==> config.mk <==
export PLATFORM = ihp-sg13g2
export DESIGN_NAME = booth_seq_mult
export DESIGN_NICKNAME = d
export VERILOG_FILES = /design/src/rtl/booth_seq_mult.sv
export SDC_FILE = /design/constraint.sdc
export NUM_CORES = 1
export LEC_CHECK = 0
export BUFFER_PORTS_ARGS = -buffer_cell sg13g2_buf_4
export CORE_UTILIZATION = 37
export CTS_BUF_LIST = sg13g2_buf_8
export DETAILED_ROUTE_END_ITERATION = 10
export GPL_ROUTABILITY_DRIVEN = 0
export SKIP_CTS_REPAIR_TIMING = 1
export SLEW_MARGIN = 20
export SYNTH_ARGS = -nofsm -noshare
export SYNTH_HDL_FRONTEND = slang
export SYNTH_SLANG_ARGS = --single-unit
==> constraint.sdc <==
create_clock -name clk -period 2.15 [get_ports clk]
set_input_delay 0.43 -clock clk [delete_from_list [all_inputs] [get_ports clk]]
set_output_delay 0.43 -clock clk [all_outputs]
set_load 0.01 [all_outputs]
==> src/rtl/booth_seq_mult.sv <==
// booth_seq_mult: iterative radix-2 Booth multiplier, one Booth step per clock.
// Operands are widened by one bit so signed and unsigned modes share a single
// signed datapath. The accumulator carries one more guard bit, so the
// most-negative and unsigned-max operands never overflow it. A result appears
// WIDTH+1 edges after the accepting start edge. Its timing does not depend on
// the operand values or the mode.
module booth_seq_mult #(
  parameter int WIDTH = 8
) (
  input  logic                 clk,
  input  logic                 rst,
  input  logic                 start,
  input  logic                 is_signed,
  input  logic [WIDTH-1:0]     a,
  input  logic [WIDTH-1:0]     b,
  output logic                 busy,
  output logic                 done,
  output logic [2*WIDTH-1:0]   product
);

  // W1: widened operand width. AW: accumulator width with a guard bit.
  localparam int W1 = WIDTH + 1;
  localparam int AW = W1 + 1;
  localparam int CW = $clog2(WIDTH + 1);

  localparam logic [0:0] S_IDLE = 1'b0;
  localparam logic [0:0] S_RUN  = 1'b1;

  // Control state (reset)
  logic [0:0]              r_state;
  logic [CW-1:0]           r_cnt;
  logic                    r_busy;
  logic                    r_done;
  logic [2*WIDTH-1:0]      r_product;

  // Datapath state (not reset; always reloaded on capture)
  logic signed [W1-1:0]    r_m;
  logic        [W1-1:0]    r_q;
  logic signed [AW-1:0]    r_a;
  logic                    r_qm1;

  // Combinational Booth step
  logic signed [AW-1:0]    w_sum;
  logic signed [AW-1:0]    w_a_next;
  logic        [W1-1:0]    w_q_next;
  logic                    w_qm1_next;
  logic                    w_accept;
  logic                    w_last;

  // Widen an operand by one bit. Sign extension applies in signed mode and
  // zero extension in unsigned mode. Both results are then valid signed values.
  function automatic logic signed [W1-1:0] extend_op(
    input logic [WIDTH-1:0] v,
    input logic             sgn
  );
    logic signed [W1-1:0] r;
    r = {sgn & v[WIDTH-1], v};
    return r;
  endfunction

  // Add, subtract or pass the multiplicand according to the Booth pair
  // {Q[0], q_m1}. All arithmetic is at accumulator width.
  function automatic logic signed [AW-1:0] booth_add(
    input logic signed [AW-1:0] acc,
    input logic signed [W1-1:0] m,
    input logic [1:0]           pair
  );
    logic signed [AW-1:0] m_ext;
    logic signed [AW-1:0] r;
    m_ext = {m[W1-1], m};
    case (pair)
      2'b10:   r = acc - m_ext;
      2'b01:   r = acc + m_ext;
      default: r = acc;
    endcase
    return r;
  endfunction

  // Booth step: conditional add/subtract, then an arithmetic right shift of
  // {A, Q, q_m1} that fills from A's sign bit.
  always_comb begin
    w_sum      = booth_add(r_a, r_m, {r_q[0], r_qm1});
    w_a_next   = {w_sum[AW-1], w_sum[AW-1:1]};
    w_q_next   = {w_sum[0], r_q[W1-1:1]};
    w_qm1_next = r_q[0];
    w_accept   = (r_state == S_IDLE) && start;
    w_last     = (r_cnt == CW'(WIDTH));
  end

  // Control FSM: accept start when idle, count W1 steps, then publish the
  // product and pulse done for one cycle.
  always_ff @(posedge clk) begin
    if (rst) begin
      r_state   <= S_IDLE;
      r_cnt     <= '0;
      r_busy    <= 1'b0;
      r_done    <= 1'b0;
      r_product <= '0;
    end else begin
      r_done <= 1'b0;
      case (r_state)
        S_IDLE: begin
          if (start) begin
            r_state <= S_RUN;
            r_busy  <= 1'b1;
            r_cnt   <= '0;
          end
        end
        S_RUN: begin
          r_cnt <= r_cnt + 1'b1;
          if (w_last) begin
            // The product fits in 2*WIDTH bits in both modes. The upper bits
            // of {A, Q} are only sign copies.
            r_product <= {w_a_next[WIDTH-2:0], w_q_next};
            r_done    <= 1'b1;
            r_busy    <= 1'b0;
            r_state   <= S_IDLE;
            r_cnt     <= '0;
          end
        end
        default: begin
          r_state <= S_IDLE;
          r_busy  <= 1'b0;
        end
      endcase
    end
  end

  // Datapath: load widened operands on an accepted start, otherwise advance
  // one Booth step per RUN cycle. Inputs are ignored after capture.
  always_ff @(posedge clk) begin
    if (w_accept) begin
      r_m   <= extend_op(a, is_signed);
      r_q   <= extend_op(b, is_signed);
      r_a   <= '0;
      r_qm1 <= 1'b0;
    end else if (r_state == S_RUN) begin
      r_a   <= w_a_next;
      r_q   <= w_q_next;
      r_qm1 <= w_qm1_next;
    end
  end

  assign busy    = r_busy;
  assign done    = r_done;
  assign product = r_product;

endmodule

## After elaboration in Yosys (flattened, before gate mapping)

Index checks and enable logic that the tools add are counted.

| storage, ports and cells | value |
|---|---|
| logic and storage cells | 38 |
| register bits after elaboration | 51 |
| output and inout port bits | 18 |
| input bits | 20 |

| cells by class | value |
|---|---|
| mux-type cells | 13 |
| reductions and logical operators | 5 |
| bitwise logic cells | 3 |
| add/subtract/negate cells | 3 |
| eq/ne operators | 5 |

Operators with widths:

| operator | number |
|---|---|
| $pmux W10 S2 | 1 |
| $mux W9 | 2 |
| $add A9 B9 Y10 | 1 |
| $sub A9 B9 Y10 | 1 |
| $mux W4 | 2 |
| $pmux W4 S2 | 1 |
| $mux W1 | 5 |
| $add A4 B1 Y4 const B | 1 |
| $eq A4 B4 Y1 const B | 1 |
| $pmux W1 S2 | 2 |
| $reduce_and A2 Y1 | 2 |
| $and A1 B1 Y1 | 2 |
| $eq A2 B1 Y1 const B | 1 |
| $eq A2 B2 Y1 const B | 1 |
| $ne A2 B1 Y1 const B | 1 |
| $ne A2 B2 Y1 const B | 1 |
| $reduce_bool A2 Y1 | 1 |
| $reduce_or A2 Y1 | 1 |
| $logic_and A1 B1 Y1 | 1 |
| $not A1 Y1 | 1 |

## Logic depth before layout (Yosys ltp)

Gate-level depths: netlist (run 1).

| logic depth | value |
|---|---|
| depth in word-level cells | 4 |
| depth in mapped cells | 13 |
| gate-level depth less buffers | 12 |

## Least setup slack after synthesis (run 1)

Ideal clock, no wire load.

| timing path | value |
|---|---|
| path kind | reg-to-reg |
| from | register r_q[0] |
| to | register r_a[7] |
| stages on the path, launching flop included | 14 |
| slack | 0.271 ns |
| data arrival time | 1.751 ns |
| path buffers | 1 |
| library setup time | 0.128 ns |
| cells stage by stage | dfrbpq_1 nand2b_2 buf_8 nand3b_1 a221oi_1 a221oi_1 and3_1 o21ai_1 a22oi_1 a221oi_1 or4_1 nand4_1 xnor2_1 o21ai_1 |

| between the ends | value |
|---|---|
| cells in the longest elaborated chain, start to end | 2 |

RTL lines:

| what | line | text |
|---|---|---|
| start, declared | 38 | `logic [W1-1:0] r_q;` |
| start signal, assigned | 134 | `r_q <= extend_op(b, is_signed);` |
| start signal, assigned | 139 | `r_q <= w_q_next;` |
| $eq A2 B1 Y1 / $eq A2 B2 Y1 (equally long branches) | 71 | `case (pair)` |
| $pmux W10 S2 (*) | 71 |  |
| end signal, assigned | 138 | `r_a <= w_a_next;` |
| end, declared | 39 | `logic signed [AW-1:0] r_a;` |

Mark *: on every way between the ends. The rest lies on a longest branch, timed or not.
A chain may end at the register's enable or synchronous reset.

## Final worst setup path (run 1)

Same ends and word-level chain as after synthesis.

==> results of run 1 <==
[placed cells by master, fill, tap and decap left out, types with 9 or more instances in the layout]
cell / count
a22oi_1: 10
buf_4: 38
inv_1: 20
nor2_1: 34
a21oi_1: 32
buf_8: 9
buf_1: 30
o21ai_1: 30
tiehi: 51
nand2_1: 51
nor3_1: 14
and2_1: 10
dfrbpq_1: 47
xnor2_1: 11
xor2_1: 9
nand3_1: 18
[kinds of logic (layout without fill, tap and decap cells)]
logic type,after synthesis,in the layout
AOI/OAI and AO/OA,84,84
xor gates and xnor gates,20,20
buffers and inverters,32,100
DFF,51,51
muxes,5,5
other,1,51
and+or+nand+nor,165,165
[routing by layer]
layer / vias to the layer above / share of wire
Metal1: 1456 / -
Metal2: 1162 / 0.56
Metal3: 49 / 0.41
Metal4: 0 / 0.033
Metal5: - / 0
[worst max-delay path, stage by stage, from the launching register on]
cell and delay [ps]:
dfrbpq_1 220, nand2b_2 140, nand3b_1 150, buf_1 110
a22oi_1 90, o21ai_1 80, and3_1 100, o21ai_1 210
a22oi_1 130, a221oi_1 170, or4_1 140, nand4_1 130
xnor2_1 130, o21ai_1 80
[sequential cells by signal, indices dropped and copies added (netlist names), 4 cells and up]
signal / flops
product: 16
r_a: 9
r_m: 9
r_q: 9
r_cnt: 4
[per-stage QoR]
stage	hold slack [ps]	TNS, ps	total power [W]	utilization	std cells
after global routing	321.5	-19.33	0.002842	0.4728	476
final	304.0	0	0.002698	0.4728	476
after CTS	304.7	0	0.002681	0.4643	465
after detailed placement	294.4	0	0.002108	0.4472	451
after global placement	286.3	0	0.002095	0.4472	451
after floorplan	278.7	0	0.001963	-	408
[path summary, 6_finish.rpt]
kind / start / to / slack, ps / cells after the start
worst min-delay path: product[0] / product[0] / 300 / 2
worst max-delay path: r_q[0] / r_a[7] / 160 / 13
worst min register to register: product[0] / product[0] / 300 / 2
worst max register to register: r_q[0] / r_a[7] / 160 / 13
[power by group]
part | internal, W | total, W | switching, W
registers | 0.00144 | 0.00152 | 0.0000883
logic | 0.000273 | 0.000607 | 0.000334
clock network | 0.000315 | 0.000566 | 0.000250
total | 0.00202 | 0.00270 | 0.000673
[cell type report]
class                           count  area share
Clock inverter                      5    0.004094
Multi-Input combinational cell    274      0.3993
Tie cell                           51     0.05568
Clock buffer                        9     0.03193
Timing Repair Buffer               71      0.1198
Sequential cell                    51      0.3769
Inverter                           15     0.01228
==> results_dict.tcl, run 1 <==
set metrics [dict create \
    ys.flop_type "dfrbpq_1" \
    pin_count 38 \
    wl_metal2_um 5612 \
    yosys-top-cells-area "dfrbpq_1 (46%), nand2_1 (7.2%), a21oi_1 (5.7%)" \
    wl_per_cell_um 21.22 \
    drc 0 \
    leakage_nw 487.6 \
    die_w_um 155.6 \
    fin_area_um2 6648 \
    yosysUniqueCellTypes 31 \
    clk_pin_slew_ps 30 \
    fmax_mhz 503.3 \
    final-seq-area_um2 2506 \
    die_h_um 155.6 \
    firstDrtPassIters 4 \
    finalHoldViolCount 0 \
    dr_wl_metal3_um 4157 \
    maxCapViolCount 0 \
    globalRoutemetal2Util 0.1591 \
    vias 2667 \
    synthCells 358 \
    rows 31 \
    synth_compound_area_frac 0.1541 \
    grt_usage 0.05947 \
    vdd.ir_drop.worst_mv 4.379 \
    use_metal3 0.08581 \
    insertion_delay_ps 180 \
    busiest_layer "Metal2" \
    critPathMaxFanout 5 \
    overflow 0 \
    synthToLayoutAreaGrowth_pct 23.62 \
    synthTopCellsByCount "nand2_1 (53), dfrbpq_1 (51), a21oi_1 (34), nor2_1 (34), o21ai_1 (30)" \
    post_dp_cell_area_um2 6289 \
    first_iter_violations 146 \
    diodes 0 \
    setup_slack_ps 163.1 \
    drv_fanout 0 \
    cts_tree "built" \
    crit_required_ps 2200 \
    status "finished, final reports clean" \
    setup_viol 0 \
    port_buffers 37 \
    cts_buffer_depth 2 \
    ctsRootBufferMaster "buf_8" \
    synth_xor_area_frac 0.05398 \
    synth-simple-area-share 0.2645 \
    coreArea_um2 14060 \
    cts.sinks 51 \
    wirelength_um 10100 \
    synth.most_common_cell "nand2_1" \
    relSlewSlack 0.8174 \
    avgSynthCellArea_um2 15.02 \
    worstHoldPathType "flop to flop" \
    slew_violations 0 \
    crit_path_end_kind "flop" \
    drive_gt1_frac 0.1303 \
    ys_seq_area_frac 0.4646 \
    dp_hpwl_um 7751 \
    period_share 0.9242 \
    yosys.area.top_type_share 0.4646 \
    die_area_um2 24200 \
    period_needed_ps 1987 \
    nFillCells 881 \
    initial_core_util 0.3825 \
    dp_slack_ps 37.30 \
    rsz0062_at_grt "yes" \
    grt_pass1_vias 2630 \
    worst_slew_pin_slew_ps 457.8 \
    ant_nets 0 \
    antenna_found_initial 0 \
    crit_arrival_ps 2040 \
    yosys_warnings 1 \
    synth_area_um2 5378 \
    fin_nets 493 \
    critical_path_class "flop to flop" \
    synth.area.mux_share 0.01687 \
    ys_seq_elements 51 \
    synth_top_cell_by_area "dfrbpq_1" \
    tap_cells 0 \
    cts_made_buffers 9 \
    grt_first_pass_wirelength_um 16340 \
    vias_per_cell 5.603 \
    htreeDepth 3 \
    finClkSkew_ps 5.293 \
    synth_comb_area_leader "simple AND/OR/NAND/NOR gates" \
    cellPowerDensity_nw_per_um2 405.8 \
    grt_util_metal4 0.001703 \
    multi_input_area_um2 2654 \
    wl_metal4_um 331 \
    grt_start_max_net_pins 9 \
    critPathLaunchType "flop" \
]
(Power assumes the default switching activity.)
==> run 2: changes to the inputs <==
Settings changed: ABC_AREA set to 1.
==> results_dict.tcl, run 2 <==
set metrics [dict create \
    final_cell_mix "nand2_1 (72), dfrbpq_1 (51), tiehi (51)" \
    vdd.ir_drop.worst_mv 4.455 \
    dp_hpwl_um 6429 \
    ys.flop_type "dfrbpq_1" \
    hold_depth 2 \
    synth_compound_area_frac 0.1105 \
    drc 0 \
    worstHoldPathType "flop to flop" \
    finClkSkew_ps 2.600 \
    r2r_setup_slack_ps 370 \
    drv_fanout 0 \
    grt_pass1_vias 2141 \
    antenna_found_initial 0 \
    pin_count 38 \
    nFillCells 754 \
    critical_path_depth 20 \
    busiest_layer "Metal2" \
    synthTopCellsByCount "nand2_1 (72), dfrbpq_1 (51), o21ai_1 (35), inv_1 (33), a21oi_1 (18)" \
    cts_buffer_depth 2 \
    clk_pin_slew_ps 30 \
    synthToLayoutAreaGrowth_pct 25.12 \
    cellPowerDensity_nw_per_um2 425.9 \
    rows 29 \
    synth_top_cell_by_area "dfrbpq_1" \
    ant_nets 0 \
    cts_tree "built" \
    diodes 0 \
    grt_first_pass_wirelength_um 13020 \
    critPathLaunchType "flop" \
    synth_xor_area_frac 0.06822 \
    crit_top_cell "nand2_2" \
    insertion_delay_ps 170 \
    crit_path_end_kind "flop" \
    wirelength_um 8030 \
    avgSynthCellArea_um2 15.50 \
    initial_core_util 0.3818 \
    leakage_nw 424.2 \
    slew_violations 0 \
    synth-simple-area-share 0.2143 \
    port_buffers 37 \
    finalHoldViolCount 0 \
    setup_viol 0 \
    yosys_warnings 1 \
    grt_util_metal4 0 \
    yosys.area.top_type_share 0.5337 \
    ys_seq_elements 51 \
    cts.sinks 51 \
    post_dp_cell_area_um2 5617 \
    ys_seq_area_frac 0.5337 \
    vias 2084 \
    critical_path_class "flop to flop" \
    r2r_cells 20 \
    final_util 0.4777 \
    die_area_um2 21750 \
    period_needed_ps 1782 \
    tap_cells 0 \
    drive_gt1_frac 0.1446 \
    htreeDepth 3 \
    critPathMaxFanout 5 \
    crit_required_ps 2210 \
    grt_start_max_net_pins 9 \
    setup_tns_ps 0 \
    fin_nets 425 \
    relSlewSlack 0.8421 \
    worst_path_largest_cell_delay_ps 230 \
    status "finished, final reports clean" \
    yosys-top-cells-area "dfrbpq_1 (53%), nand2_1 (11%), o21ai_1 (6.8%)" \
    path_buf_inv 1 \
    final_common_cell "nand2_1" \
    ctsRootBufferMaster "buf_8" \
    die_h_um 147.5 \
    die_w_um 147.5 \
    timing.hold.ws_ps 291.1 \
    coreArea_um2 12260 \
    vias_per_cell 5.108 \
    firstDrtPassIters 4 \
    first_iter_violations 116 \
    path_cells "inv_4, nand2_2, nand2_2, xnor2_1, xnor2_1, o21ai_1, nand2_1, nand2_2, nand2_2, nand2_2, nand2_2, nand2_2, nand2_2, nand2_2, nand2_2, nand3_1, nand3_1, nand2_1, nand3_1, nand2_1" \
    rsz0062_at_grt "no" \
    synthCells 302 \
    wl_per_cell_um 19.68 \
    period_share 0.8288 \
    grt_usage 0.05384 \
    synth_comb_area_leader "simple AND/OR/NAND/NOR gates" \
    maxCapViolCount 0 \
    yosysUniqueCellTypes 24 \
    fmax_mhz 561.2 \
    overflow 0 \
    synth.most_common_cell "nand2_1" \
    synth.area.mux_share 0.01550 \
    use_metal3 0.08229 \
    path_delay_family "simple AND/OR/NAND/NOR gates" \
    fin_area_um2 5857 \
    cts_made_buffers 9 \
    final-seq-area_um2 2498 \
    largest_reg_flops 16 \
    multi_input_area_um2 1912 \
    synth_area_um2 4681 \
    globalRoutemetal2Util 0.1398 \
    crit_arrival_ps 1840 \
    worst_slew_pin_slew_ps 395.9 \
    critPathSlowestCell "dfrbpq_1" \
]
==> run 2: cell count changes after synthesis, moves of 5 or more <==
cell	before	now
nand2_2	0	10
xnor2_1	11	16
nor2_1	34	13
inv_1	15	33
and2_1	10	0
nand2_1	53	72
o21ai_1	30	35
a21oi_1	34	18
or3_1	6	0
a221oi_1	7	1
buf_1	14	9
a22oi_1	10	2
nor3_1	14	1
==> run 2: through the flow <==
step	cells	setup WS (ps)	total power [W]
finish	408	368.0	0.002495
floorplan	352	581.6	0.001840
CTS	408	372.9	0.002517
detailed placement	394	382.2	0.001954
global route	408	155.2	0.002626
global placement	394	475.8	0.001939
==> run 2: worst paths after layout <==
check / startpoint / end
min: product[7] / product[7]
max: r_q[0] / r_a[7]
max reg2reg: r_q[0] / r_a[7]
min reg2reg: product[7] / product[7]
==> run 2: layout make-up <==
cell class | instances | area share
clock buffer | 9 | 0.03625
clock inverter | 5 | 0.004647
inverter | 35 | 0.03377
multi-input combinational | 206 | 0.3265
sequential | 51 | 0.4266
tie | 51 | 0.06320
timing repair buffer | 51 | 0.1090
==> run 2: power breakdown <==
group / internal [W] / switching, W
combinational: 0.000195 / 0.000263
clock: 0.000315 / 0.000238
sequential: 0.00142 / 0.0000604
total: 0.00193 / 0.000562
==> run 2: metal layers <==
layer | part of all wire | wire [um]
Metal3 | 0.42 | 3409
Metal4 | 0.037 | 294
Metal5 | 0 | 0
Metal2 | 0.54 | 4326
==> run 2: worst register-to-register path, stage delays in order (launching register included) <==
cell      delay [ps]
dfrbpq_1         230
inv_4             40
nand2_2           60
nand2_2           60
xnor2_1          120
xnor2_1          140
o21ai_1          180
nand2_1          100
nand2_2           50
nand2_2           50
nand2_2           40
nand2_2           50
nand2_2           50
nand2_2           50
nand2_2           40
nand2_2           50
nand3_1           80
nand3_1          100
nand2_1           50
nand3_1           80
nand2_1           40
==> run 2: cells by family (layout without fill, tap and decap cells) <==
| logic type | after synthesis | after routing |
|---|---|---|
| xor+xnor | 22 | 22 |
| flops | 51 | 51 |
| mux | 4 | 4 |
| compound gates | 56 | 56 |
| simple gates | 124 | 124 |
| buf+inv | 44 | 100 |
| other cells | 1 | 51 |
